<file path="src/rtl/hazard_pkg.sv">
// hazard_pkg: shared FSM state type and constants for the pipeline hazard controller
package hazard_pkg;
  typedef enum logic {RUN, WAIT} hz_state_t;
  localparam logic [31:0] NOP_INSTR = 32'h00000013;
  localparam logic [4:0]  REG_ZERO  = 5'd0;
endpackage

</file>
<file path="src/rtl/pipeline_hazard_controller_hz_sat_counter.sv">
// hz_sat_counter: W-bit event counter that sticks at all-ones instead of wrapping
//  clk, reset (async, active-high), inc (count this cycle), count (current value)
module hz_sat_counter #(
  parameter int W = 16
) (
  input  logic         clk,
  input  logic         reset,
  input  logic         inc,
  output logic [W-1:0] count
);
  always_ff @(posedge clk or posedge reset)
    if (reset) count <= '0;
    else if (inc && !(&count)) count <= count + 1'b1;
endmodule

</file>
<file path="src/rtl/pipeline_hazard_controller.sv">
// pipeline_hazard_controller: stall/flush/freeze control for a 5-stage pipeline
//  inputs : ID source regs/uses, EX load + rd, MEM redirect, data-memory req/ready
//  outputs: pc_stall, if_id_stall, if_id_flush, id_ex_flush, ex_mem_flush, pipe_freeze,
//           pc_redirect (combinational); mem_timeout, stall_count, flush_count (registered)
module pipeline_hazard_controller
  import hazard_pkg::*;
#(
  parameter int MEM_TIMEOUT = 64,
  parameter int CNT_W       = 16
) (
  input  logic             clk,
  input  logic             reset,
  input  logic [4:0]       id_rs1,
  input  logic [4:0]       id_rs2,
  input  logic             id_uses_rs1,
  input  logic             id_uses_rs2,
  input  logic             ex_mem_read,
  input  logic [4:0]       ex_rd,
  input  logic             mem_redirect,
  input  logic             dmem_req,
  input  logic             dmem_ready,
  output logic             pc_stall,
  output logic             if_id_stall,
  output logic             if_id_flush,
  output logic             id_ex_flush,
  output logic             ex_mem_flush,
  output logic             pipe_freeze,
  output logic             pc_redirect,
  output logic             mem_timeout,
  output logic [CNT_W-1:0] stall_count,
  output logic [CNT_W-1:0] flush_count
);
  localparam int WW = $clog2(MEM_TIMEOUT) + 1;
  hz_state_t state, state_nx;
  logic [WW-1:0] wait_cnt;
  logic load_use, mem_stall, lu_only;
  always_comb begin
    load_use = ex_mem_read && ex_rd != REG_ZERO &&
               ((id_uses_rs1 && id_rs1 == ex_rd) || (id_uses_rs2 && id_rs2 == ex_rd));
    mem_stall = dmem_req && !dmem_ready;
    pipe_freeze = !reset && mem_stall;
    pc_redirect = !reset && !mem_stall && mem_redirect;
    lu_only = !reset && !mem_stall && !mem_redirect && load_use;
    pc_stall = pipe_freeze || lu_only;
    if_id_stall = pipe_freeze || lu_only;
    if_id_flush = pc_redirect;
    id_ex_flush = pc_redirect || lu_only;
    ex_mem_flush = pc_redirect;
  end
  // An aborted access (dmem_req dropped) leaves WAIT just like a completed one.
  always_comb begin
    state_nx = state;
    state_nx = (state == RUN) ? (mem_stall ? WAIT : RUN)
                              : ((!dmem_req || dmem_ready) ? RUN : WAIT);
  end
  always_ff @(posedge clk or posedge reset)
    if (reset) state <= RUN;
    else state <= state_nx;
  // wait_cnt holds the number of stalled cycles already completed; it saturates
  // at MEM_TIMEOUT-1 since the sticky flag makes further counting pointless.
  always_ff @(posedge clk or posedge reset)
    if (reset) begin
      wait_cnt <= '0;
      mem_timeout <= 1'b0;
    end else begin
      wait_cnt <= (state_nx == WAIT)
                  ? ((wait_cnt == WW'(MEM_TIMEOUT - 1)) ? wait_cnt : wait_cnt + 1'b1)
                  : '0;
      if (mem_stall && wait_cnt == WW'(MEM_TIMEOUT - 1)) mem_timeout <= 1'b1;
    end
  hz_sat_counter #(.W(CNT_W)) u_stall_cnt (
    .clk  (clk),
    .reset(reset),
    .inc  (pc_stall),
    .count(stall_count)
  );
  hz_sat_counter #(.W(CNT_W)) u_flush_cnt (
    .clk  (clk),
    .reset(reset),
    .inc  (pc_redirect),
    .count(flush_count)
  );
endmodule

</file>
<file path="config.mk">
export PLATFORM = asap7
export DESIGN_NAME = pipeline_hazard_controller
export DESIGN_NICKNAME = d
export VERILOG_FILES = /design/src/rtl/hazard_pkg.sv /design/src/rtl/pipeline_hazard_controller_hz_sat_counter.sv /design/src/rtl/pipeline_hazard_controller.sv
export SDC_FILE = /design/constraint.sdc
export NUM_CORES = 1
export LEC_CHECK = 0
export ABC_AREA = 1
export BUFFER_PORTS_ARGS = -buffer_cell BUFx2_ASAP7_75t_R
export CAP_MARGIN = 30
export CELL_PAD_IN_SITES_DETAIL_PLACEMENT = 1
export CELL_PAD_IN_SITES_GLOBAL_PLACEMENT = 1
export CORE_MARGIN = 0.75
export CORE_UTILIZATION = 48
export CORNER = WC
export DETAILED_ROUTE_END_ITERATION = 10
export PLACE_DENSITY_LB_ADDON = 0.1
export SYNTH_ARGS = -nofsm -noshare
export SYNTH_HDL_FRONTEND = slang
export SYNTH_SLANG_ARGS = --single-unit
</file>
<file path="constraint.sdc">
# times in ps, capacitances in fF
create_clock -name clk -period 1190 [get_ports clk]
set_input_delay 119 -clock clk [delete_from_list [all_inputs] [get_ports clk]]
set_output_delay 119 -clock clk [all_outputs]
set_load 1 [all_outputs]
</file>
# Word level (Yosys, flattened, before mapping)
# Cells that the tools add are included.
dict set report classes {
  n_addsub 3
  multipliers 0
  n_div 0
  order_cmp 0
  n_eq_ne 4
  shifts 0
  mux 5
  n_bitwise 0
  reduce_logical 27
}
# op count
set op_table {}
lappend op_table {{$add 16x1->16 const B} 2}
lappend op_table {{$reduce_and 16->1} 2}
lappend op_table {{$mux 7} 2}
lappend op_table {{$logic_and 1x1->1} 13}
lappend op_table {{$eq 5x5->1} 2}
lappend op_table {{$add 7x1->7 const B} 1}
lappend op_table {{$eq 7x6->1 const B} 1}
lappend op_table {{$logic_not 1->1} 7}
lappend op_table {{$reduce_bool 5->1} 1}
lappend op_table {{$logic_or 1x1->1} 4}
lappend op_table {{$mux 1} 3}
lappend op_table {{$ne 2x2->1 const B} 1}
dict set report word_totals {
  reg_bits 41
  latchBits 0
  ramBits 0
  romBits 0
  in_bits 23
  out_inout_bits 40
  word_cells 44
  n_memories 0
}

# Depth between registers and ports, before layout
# Gate-level depths: netlist (run 1).
dict set report logic_depth {
  word_depth 8
  depth_mapped 10
  ltp_nobuf 9
}

# Cells and area by module
# A second synthesis (run 1) with hierarchy kept.
dict set report hier_totals {
  hier_cells 334
  hier_area_um2 45.315
}
# mod instances cells_per_inst area_per_inst_um2 seq_area_each_um2
set by_module_without_submodules {}
lappend by_module_without_submodules {hz_sat_counter 2 129 17.583 6.065}
lappend by_module_without_submodules {pipeline_hazard_controller 1 76 10.148 3.033}

# Worst setup path before layout (run 1)
# No wires, ideal clock.
dict set report synth_timing {
  path_type {input -> output}
  from {input reset}
  to {output pc_stall}
  t_arrival_ps 502.9
  required_time_ps 1071.0
  slack_ps 568.1
  cell_stages 5
  n_path_buf 1
  path_cell_list {INVx1 > AND2x2 > INVx1 > NAND2x2 > BUFx2}
}
dict set report synth_via {
  elab_cells_between_ends 6
}
# element line
set synth_lines {}
lappend synth_lines {{start: declaration} pipeline_hazard_controller.sv:12} ;# input logic reset,
lappend synth_lines {{$logic_not 1->1 (no source line)} -}
lappend synth_lines {{$logic_and 1x1->1} pipeline_hazard_controller.sv:41} ;# pipe_freeze = !reset && mem_stall;
lappend synth_lines {{net pipe_freeze} pipeline_hazard_controller.sv:27} ;# output logic pipe_freeze,
lappend synth_lines {{$logic_or 1x1->1} -}
lappend synth_lines {{end: declaration} pipeline_hazard_controller.sv:22} ;# output logic pc_stall,
# The timed path passes the listed nets, and every way through them passes these cells.

# Worst setup path after layout (run 1)
dict set report layout_timing {
  from {input reset}
  to {output id_ex_flush}
}
dict set report layout_via {
  elab_chain_len 5
  elab_cells_between_ends 6
}
# element line
set layout_rtl {}
lappend layout_rtl {{$logic_not 1->1 (no source line) *} -}
lappend layout_rtl {{$logic_and 1x1->1 *} {pipeline_hazard_controller.sv:42, pipeline_hazard_controller.sv:43}}
lappend layout_rtl {{$logic_and 1x1->1 (2 in series)} pipeline_hazard_controller.sv:43} ;# lu_only = !reset && !mem_stall && !mem_redirect && load_use;
lappend layout_rtl {{$logic_or 1x1->1 *} pipeline_hazard_controller.sv:47} ;# id_ex_flush = pc_redirect || lu_only;
lappend layout_rtl {{end: declaration} pipeline_hazard_controller.sv:25} ;# output logic id_ex_flush,
# Every way passes the cells marked *; elsewhere a longest branch is shown, timed or not.

==> reports/metrics.yaml, run 1 <==
grt.overflow.total: 0
cts.sinks: 40
vias_per_cell: 5.79
grt_first_pass_wirelength_mm: 1.29
hold_class: "in2async"
seq_area_frac_synth_pct: 35.5
rsz0062_at_grt: "false"
drcViolationCount: 0
worstSetupPathType: "in2out"
synthCells: 314
setup-tns-final_ps: 0
path_cells: "BUFx2 > INVx2 > BUFx2 > AND3x1 > INVx1 > NAND2x1 > BUFx2"
track_usage_pct: 8.11
cts-resized-gates: 0
htree_levels: 2
grt_start_max_net_pins: 37
cts_buffers: 5
routed-via-count: 2809
grt_pass1_vias: 2906
maxCapViolCount: 0
cpMaxStageDelayCell: "BUFx2"
most-common-layout-cells: "70 x BUFx2, 57 x INVx1, 40 x DFFASRHQNx1, 40 x TIEHIx1, 38 x OAI21x1"
setup_ws_ps: 566
final.min_clock_period_ps: 624
fin_nets: 439
die-area_um2: 120
fp.dieW_um: 10.9
area.growth.synth_to_final_pct: 19.4
postCtsSetupRepairBufs: 0
cts_root_buf: "BUFx2"
cp_top_family: "buffers and inverters"
crit_top_cell: "BUFx2"
synth_compound_gate_area_share_pct: 16.7
initial_core_util_pct: 49.6
ys_ff_latch: 40
path_buf_inv: 5
rows: 34
yosysWarnings: 1
finalNonFillerCells: 485
critPathMaxStageDelay_ps: 126
p_leak_nw: 519
arrival_ps: 505
ios: 63
synth_ff_type: "DFFASRHQNx1"
fin_hold_ws_ps: 36.0
setup_viol: 0
synthesis.area_um2: 42.8
holdBufCountCts: 0
finClkSkew_ps: 9.58
path_max_fanout: 36
outcome: "finished, final reports clean"
finalHoldViolCount: 0
period_share_pct: 52.4
antenna_left: 0
clock_tree.buffer_depth: 2
power_mw: 0.0820
synth_comb_area_leader: "simple AND/OR/NAND/NOR gates"
diodes: 0
drv_slew: 0
yosysUniqueCellTypes: 31
hpwl_um: 615
core_um2: 86.3
place_inst: 477
wl_um: 757
final_common_cell: "BUFx2"
gp_congestion: 0.521
die_h_um: 10.9
drive_gt1_share_pct: 30.7
endpoint_kind: "output pin"
crit_required_ps: 1071
start_kind: "input port"
drt_first_pass_iters: 4
port_buffers: 62
max_slew_margin_pct: 23.6
power_density_nw_per_um2: 1610
synth_fa_ha_area_share_pct: 0
synth-simple-area-share_pct: 27.6
dp_worst_setup_slack_ps: 550
clk_pin_slew_ps: 59
synthArstFlopShare_pct: 100
synth_xor_area_share_pct: 11.0
wl_per_cell_um: 1.56
fmax_ghz: 1.60
avgSynthCellArea_um2: 0.136
first_iter_violations: 60
clk_latency_ps: 81
ir_drop_uv: 549
tritoncts: "done"
tightestPinTransition_ps: 244
-- layer usage --
layer  wire length, um  GRT usage (%)
M2                 294           17.6
M3                 394           17.5
M4                  45           2.06
M5                  23           2.08
M6                   0              0
M7                   0              0
-- synthesized netlist by cell type (all sizes together) (2+ instances only) --
cell	instances	area, um^2
OAI21	38	4.43
AOI21	12	1.40
XOR2	20	3.21
INV	64	2.89
BUF	10	1.05
NAND2	38	3.62
AO21	9	0.787
OR3	2	0.175
AND2	3	0.262
AND3	8	0.700
NOR3	6	1.22
NAND3	11	2.16
XNOR2	9	1.49
NOR2	36	3.38
OR2	2	0.175
DFFASRHQN	40	15.2
-- cell type report --
| type | count | area [um^2] |
|---|---|---|
| fill | 675 | 35.2 |
| multi-input combinational | 199 | 23.6 |
| sequential | 40 | 15.2 |
| timing repair buffer | 66 | 4.96 |
| inverter | 64 | 2.90 |
| tap | 68 | 1.98 |
| tie | 40 | 1.75 |
| clock buffer | 7 | 0.612 |
| clock inverter | 1 | 0.0875 |
-- worst paths after layout --
check	endpoint	cells past startpoint	startpoint	slack, ps
setup / recovery	id_ex_flush	7	reset	566
hold / removal	u_stall_cnt.count[14]$_DFFE_PP0P_	2	reset	36
setup reg to reg	u_flush_cnt.count[0]$_DFFE_PP0P_	7	u_flush_cnt.count[0]$_DFFE_PP0P_	665
hold reg to reg	u_flush_cnt.count[15]$_DFFE_PP0P_	1	u_flush_cnt.count[15]$_DFFE_PP0P_	80
max in group asynchronous	u_flush_cnt.count[13]$_DFFE_PP0P_	3	reset	985
min in group clk	u_flush_cnt.count[15]$_DFFE_PP0P_	1	u_flush_cnt.count[15]$_DFFE_PP0P_	80
-- logic make-up after synthesis --
| group | Yosys count |
|---|---|
| buf+inv | 74 |
| simple gates | 107 |
| flops | 40 |
| compound gates | 63 |
| other cells | 1 |
| xor+xnor | 29 |
-- report_power, final --
part	switching (mW)	internal (mW)
combinational	0.0169	0.0145
sequential	0.00572	0.0275
clock	0.0102	0.00656
-- registers in the layout, summed over array words and instances, names as in the netlist --
register,cells
u_flush_cnt.count,16
wait_cnt,7
u_stall_cnt.count,16
mem_timeout,1
-- through the flow --
step	cell area (um^2)	util [%]
2_1_floorplan	44.5	-
3_3_place_gp	50.1	58.1
3_5_place_dp	50.4	58.4
4_1_cts	51.1	59.2
5_1_grt	51.1	59.2
6_report	51.1	59.2
(Power assumes the default switching activity.)
==> inputs of run 2 (changes only) <==
--- a/config.mk
+++ b/config.mk
@@ -11,7 +11,7 @@
 export CELL_PAD_IN_SITES_DETAIL_PLACEMENT = 1
 export CELL_PAD_IN_SITES_GLOBAL_PLACEMENT = 1
 export CORE_MARGIN = 0.75
-export CORE_UTILIZATION = 48
+export CORE_UTILIZATION = 45
 export CORNER = WC
 export DETAILED_ROUTE_END_ITERATION = 10
 export PLACE_DENSITY_LB_ADDON = 0.1
==> constraint.sdc (replaced) <==
# times in ps, capacitances in fF
create_clock -name clk -period 611 [get_ports clk]
set_input_delay 61.1 -clock clk [delete_from_list [all_inputs] [get_ports clk]]
set_output_delay 61.1 -clock clk [all_outputs]
set_load 1 [all_outputs]
==> run 2 against run 1 <==
Critical path depth is the same. Total power up 92%. Die area is 5.7% higher. Non-clock buffer count rose by 1. Worst setup slack lost 450 ps. Via count down 1.0%. Combinational power increased by 92%. First-iteration DRC count decreased by 33%. Core utilization is 3.7 points lower. Critical path type is now reg2reg. Sequential share of layout area hardly changed. Largest power group unchanged. Highest routed layer unchanged.
==> reports/metrics.yaml, run 2 (same netlist as run 1, synthesis figures left out) <==
outcome: "finished, final reports clean"
drcViolationCount: 0  # unchanged
cts_buffers: 5  # unchanged
cts-resized-gates: 0  # unchanged
clk_latency_ps: 84  # +3 ps
cpMaxStageDelayCell: "DFFASRHQNx1"
grt_pass1_vias: 2902  # -0.14%
switching_share_pct: 42.1  # +2.0 points
cts.sinks: 40  # unchanged
cts_root_buf: "BUFx2"
fmax_ghz: 2.03
max_slew_margin_pct: 44.9  # +21 points
maxCapViolCount: 0  # unchanged
finClkSkew_ps: 10.0  # +0.445 ps
power_density_nw_per_um2: 3090  # +92%
crit_required_ps: 676  # -395 ps
final.min_clock_period_ps: 493
intPower_mw: 0.0908  # +87%
diodes: 0  # unchanged
hold_class: "in2async"
p_seq_share_pct: 41.1  # +0.4 points
worstSetupPathType: "reg2reg"
wl_m2_um: 287  # -2.4%
most-common-layout-cells: "72 x BUFx2, 57 x INVx1, 40 x DFFASRHQNx1, 40 x TIEHIx1, 38 x OAI21x1"
wl_per_cell_um: 1.60  # +2.7%
vias_per_cell: 5.70  # -1.6%
htree_levels: 2  # unchanged
drive_gt1_share_pct: 30.9  # +0.17 points
finalHoldViolCount: 0  # unchanged
cp_top_family: "simple AND/OR/NAND/NOR gates"
port_buffers: 62  # unchanged
grt_first_pass_wirelength_mm: 1.32  # +2.5%
path_max_fanout: 12  # -67%
rsz0062_at_grt: "false"
track_usage_pct: 8.18  # +0.063 points
hpwl_um: 637  # +3.5%
combPwrFrac_pct: 38.8  # about the same
p_switching_mw: 0.0664  # +100%
fin_hold_ws_ps: 21.7  # -14.3 ps
drv_slew: 0  # unchanged
critPathMaxStageDelay_ps: 140  # +15 ps
ir_drop_uv: 1110  # +100%
fp.dieW_um: 11.2  # +2.8%
wl_um: 782  # +3.3%
clock_tree.buffer_depth: 2  # unchanged
wl_m3_um: 419  # +6.3%
gp_congestion: 0.527  # +1.2%
die_h_um: 11.2  # +2.8%
die-area_um2: 127  # +5.7%
postCtsSetupRepairBufs: 0  # unchanged
clk_pin_slew_ps: 68  # +9 ps
final_common_cell: "BUFx2"
tightestPinTransition_ps: 176  # -68.2 ps
tritoncts: "done"
period_share_pct: 80.7
antenna_left: 0  # unchanged
endpoint_kind: "flip-flop"
p_clk_share_pct: 20.1  # -0.4 points
start_kind: "flip-flop"
reg_top3: "u_flush_cnt.count: 16 flops, u_stall_cnt.count: 16 flops, wait_cnt: 7 flops"
core_um2: 91.9  # +6.5%
ios: 63  # unchanged
initial_core_util_pct: 46.6  # -3.0 points
setup-tns-final_ps: 0  # unchanged
rows: 35  # +2.9%
route.m4.wl_um: 40  # -11%
p_leak_nw: 514  # -0.98%
arrival_ps: 558  # +53 ps
first_iter_violations: 40  # -33%
setup_viol: 0  # unchanged
drt_first_pass_iters: 2  # -2
routed-via-count: 2781  # -1.0%
grt_start_max_net_pins: 27  # -27%
area.growth.synth_to_final_pct: 19.3
path_cells: "NOR3x1 > NAND3x2 > NOR3x2 > NAND2x2 > OAI21x1 > BUFx2 > XOR2x2"
path_buf_inv: 1  # -4
fin_nets: 440  # +0.23%
grt.overflow.total: 0  # unchanged
run 2: cell types whose count changed in the layout (fill, tap and decap cells not counted):
cell	change
BUFx2	+2
BUFx6f	-2
BUFx8	-1
INVx3	+1
INVx6	+1
run 2: worst paths after layout:
path	startpoint	endpoint	slack (ps)	cells past startpoint
setup / recovery	u_flush_cnt.count[0]$_DFFE_PP0P_	u_flush_cnt.count[0]$_DFFE_PP0P_	118	7
hold / removal	reset	u_stall_cnt.count[7]$_DFFE_PP0P_	22	3
setup reg to reg	u_flush_cnt.count[0]$_DFFE_PP0P_	u_flush_cnt.count[0]$_DFFE_PP0P_	118	7
hold reg to reg	mem_timeout$_DFFE_PP0P_	mem_timeout$_DFFE_PP0P_	80	1
max in group asynchronous	reset	u_flush_cnt.count[14]$_DFFE_PP0P_	422	4
min in group clk	dmem_ready	mem_timeout$_DFFE_PP0P_	27	4
run 2: what timing repair did:
action                                  CTS  global route
hold buffers                              1             0
endpoints found under the setup margin    0             0
hold endpoints to repair                 14             0
run 2: metal layers:
layer / part of all wire (%) / global-route usage [%]
M7: 0 / 0
M6: 0 / 0
M5: 4.2 / 2.72
M4: 5.1 / 2.13
M3: 54 / 18.2
M2: 37 / 16.6
run 2: worst register-to-register path, stage delays in order, from the launching register on:
cell and delay, ps:
DFFASRHQNx1 140, NOR3x1 60, NAND3x2 48, NOR3x2 43, NAND2x2 34, OAI21x1 21
BUFx2 66, XOR2x2 64
run 2: cell type report:
type / count / area, um^2
repair buffers: 67 / 4.88
flip-flops and latches: 40 / 15.2
clock buffers: 5 / 0.365
well taps: 70 / 2.04
inverters: 64 / 2.90
clock inverters: 3 / 0.277
tie cells: 40 / 1.75
fillers: 703 / 40.9
multi-input cells: 199 / 23.6
run 2: power groups by stage:
stage	clock [mW]	combinational [mW]	sequential, mW
after detailed placement	0	0.0617	0.0663
after CTS	0.0329	0.0620	0.0649
final	0.0318	0.0611	0.0648
after global placement	0	0.0612	0.0660
after global routing	0.0345	0.0651	0.0656
after floorplan	0	0.0471	0.0652
run 2: per-stage QoR:
step	setup slack, ps	cells	power [mW]	util (%)	cell area (um^2)
3_3_place_gp	131	479	0.127	54.7	50.3
4_1_cts	115	488	0.160	55.5	51.0
3_5_place_dp	121	479	0.128	54.7	50.3
5_1_grt	97.1	488	0.165	55.5	51.0
6_report	118	488	0.158	55.5	51.0
2_1_floorplan	66.5	353	0.112	-	44.5
==> inputs of run 3 (changes only) <==
==> constraint.sdc (replaced) <==
# times in ps, capacitances in fF
create_clock -name clk -period 500 [get_ports clk]
set_input_delay 50 -clock clk [delete_from_list [all_inputs] [get_ports clk]]
set_output_delay 50 -clock clk [all_outputs]
set_load 1 [all_outputs]
==> run 3 against run 2 <==
Critical path depth rose by 1. Largest cell class unchanged. Critical path type unchanged. Count of clock-buffer cells in the layout rose by 1. Design area rose by 1.4%. Critical endpoint is now u_flush_cnt.count[2]$_DFFE_PP0P_. Total power rose by 26%.
==> reports/metrics.yaml, run 3 (same netlist as run 1, synthesis figures left out) <==
first_iter_violations: 52  # +30%
path_buf_inv: 1  # unchanged
gp_congestion: 0.536  # +1.6%
wl_um: 771  # -1.4%
finalNonFillerCells: 495  # +1.4%
worstSetupPathType: "reg2reg"
final.min_clock_period_ps: 480  # -13.0 ps
stdcell_area_um2: 51.7  # +1.4%
fin_nets: 447  # +1.6%
outcome: "finished, final reports clean"
antenna_left: 0  # unchanged
clk_pin_slew_ps: 65  # -3 ps
wl_per_cell_um: 1.56  # -2.8%
ir_drop_uv: 1410  # +27%
cts.sinks: 40  # unchanged
endpoint_kind: "flip-flop"
clock_tree.buffer_depth: 2  # unchanged
vias_per_cell: 5.76  # +1.0%
diodes: 0  # unchanged
ios: 63  # unchanged
setup-tns-final_ps: 0  # unchanged
path_depth: 8  # +1
core_um2: 91.9  # unchanged
grt_most_used_layer: "M2"
fp.dieW_um: 11.2  # unchanged
die_h_um: 11.2  # unchanged
power_density_nw_per_um2: 3850  # +24%
htree_levels: 2  # unchanged
most-common-layout-cells: "76 x BUFx2, 57 x INVx1, 40 x DFFASRHQNx1, 40 x TIEHIx1, 38 x OAI21x1"
clk_latency_ps: 84  # about the same
drcViolationCount: 0  # unchanged
power_mw: 0.199  # +26%
cpMaxStageDelayCell: "DFFASRHQNx1"
finClkSkew_ps: 11.2  # +1.20 ps
grt_util_m3_pct: 16.5  # -1.7 points
initial_core_util_pct: 46.6  # unchanged
port_buffers: 62  # unchanged
maxCapViolCount: 0  # unchanged
start_kind: "flip-flop"
tightestPinTransition_ps: 153  # -23.7 ps
cts-resized-gates: 0  # unchanged
grt_pass1_vias: 2908  # +0.21%
grt_start_max_net_pins: 20  # -26%
path_cells: "NOR3x1 > NAND3x2 > NOR3x2 > NAND2x2 > OAI21x1 > BUFx3 > NOR2x1 > AOI21x1"
min_path_cells: 4
drt_first_pass_iters: 2  # unchanged
grt_first_pass_wirelength_mm: 1.30  # -2.2%
drv_slew: 0  # unchanged
cp_top_family: "simple AND/OR/NAND/NOR gates"
multi_input_area_um2: 23.6  # unchanged
hpwl_um: 641  # +0.66%
finalHoldViolCount: 0  # unchanged
place_inst: 485  # +1.3%
hold_class: "in2reg"
path_max_fanout: 8  # -4
fmax_ghz: 2.08  # +2.7%
fillers: 710  # +1.0%
period_share_pct: 96.0  # +15 points
rows: 35  # unchanged
cts_buffers: 5  # unchanged
p_leak_nw: 527  # +2.6%
cts_root_buf: "BUFx2"
tritoncts: "done"
arrival_ps: 536  # -22 ps
placed_area_um2: 50.8  # +1.1%
reg_top3: "u_flush_cnt.count: 16 flops, u_stall_cnt.count: 16 flops, wait_cnt: 7 flops"
drive_gt1_share_pct: 32.0  # +1.1 points
crit_required_ps: 556  # -120 ps
use_m2_pct: 17.9  # +1.3 points
setup_viol: 0  # unchanged
holdBufCountCts: 2  # +1
critPathMaxStageDelay_ps: 138  # -2 ps
final_common_cell: "BUFx2"
final-seq-area_um2: 15.2  # unchanged
gr-usage-m4_pct: 2.33  # +0.19 points
reg2reg_depth: 8  # +1
die-area_um2: 127  # unchanged
track_usage_pct: 7.98  # -0.20 points
postCtsSetupRepairBufs: 0  # unchanged
rsz0062_at_grt: "false"
fin_hold_ws_ps: 14.9  # -6.76 ps
routed-via-count: 2850  # +2.5%
area.growth.synth_to_final_pct: 20.9
grt.overflow.total: 0  # unchanged
max_slew_margin_pct: 52.3  # +7.4 points
[run 3: cell type report]
| class | instances | area share [%] |
|---|---|---|
| Sequential cell | 40 | 29.3 |
| Inverter | 64 | 5.61 |
| Tap cell | 70 | 3.95 |
| Clock inverter | 2 | 0.310 |
| Timing Repair Buffer | 74 | 10.6 |
| Tie cell | 40 | 3.38 |
| Multi-Input combinational cell | 199 | 45.7 |
| Clock buffer | 6 | 1.10 |
[run 3: per-layer routing]
layer	wire length, um	share of wire, %
M7	0	0
M6	0	0
M5	26	3.4
M4	48	6.2
M2	309	40
M3	387	50
[run 3: path summary, 6_finish.rpt]
| kind | end | start | slack (ps) |
|---|---|---|---|
| worst max-delay path | u_flush_cnt.count[2]$_DFFE_PP0P_ | u_flush_cnt.count[1]$_DFFE_PP0P_ | 20 |
| worst min-delay path | mem_timeout$_DFFE_PP0P_ | dmem_ready | 15 |
| worst max register to register | u_flush_cnt.count[2]$_DFFE_PP0P_ | u_flush_cnt.count[1]$_DFFE_PP0P_ | 20 |
| worst min register to register | u_flush_cnt.count[15]$_DFFE_PP0P_ | u_flush_cnt.count[15]$_DFFE_PP0P_ | 79 |
| max in group asynchronous | wait_cnt[4]$_DFFE_PP0P_ | reset | 341 |
| min in group asynchronous | u_stall_cnt.count[13]$_DFFE_PP0P_ | reset | 28 |
[run 3: where the power goes]
group / total (mW) / switching [mW] / internal [mW]
registers: 0.0771 / 0.0115 / 0.0655
logic: 0.0798 / 0.0429 / 0.0365
clock network: 0.0421 / 0.0259 / 0.0162
[run 3: through the flow]
step / setup WS, ps / util (%)
6_report: 20.2 / 56.3
5_1_grt: 4.02 / 56.3
4_1_cts: 18.4 / 56.3
3_5_place_dp: 24.4 / 55.3
3_3_place_gp: 29.7 / 55.3
2_1_floorplan: 62.0 / -
[run 3: worst register-to-register path: stages, from the launching register on]
cell and delay, ps:
DFFASRHQNx1 138, NOR3x1 52, NAND3x2 37, NOR3x2 28, NAND2x2 24, OAI21x1 70
BUFx3 63, NOR2x1 23, AOI21x1 20
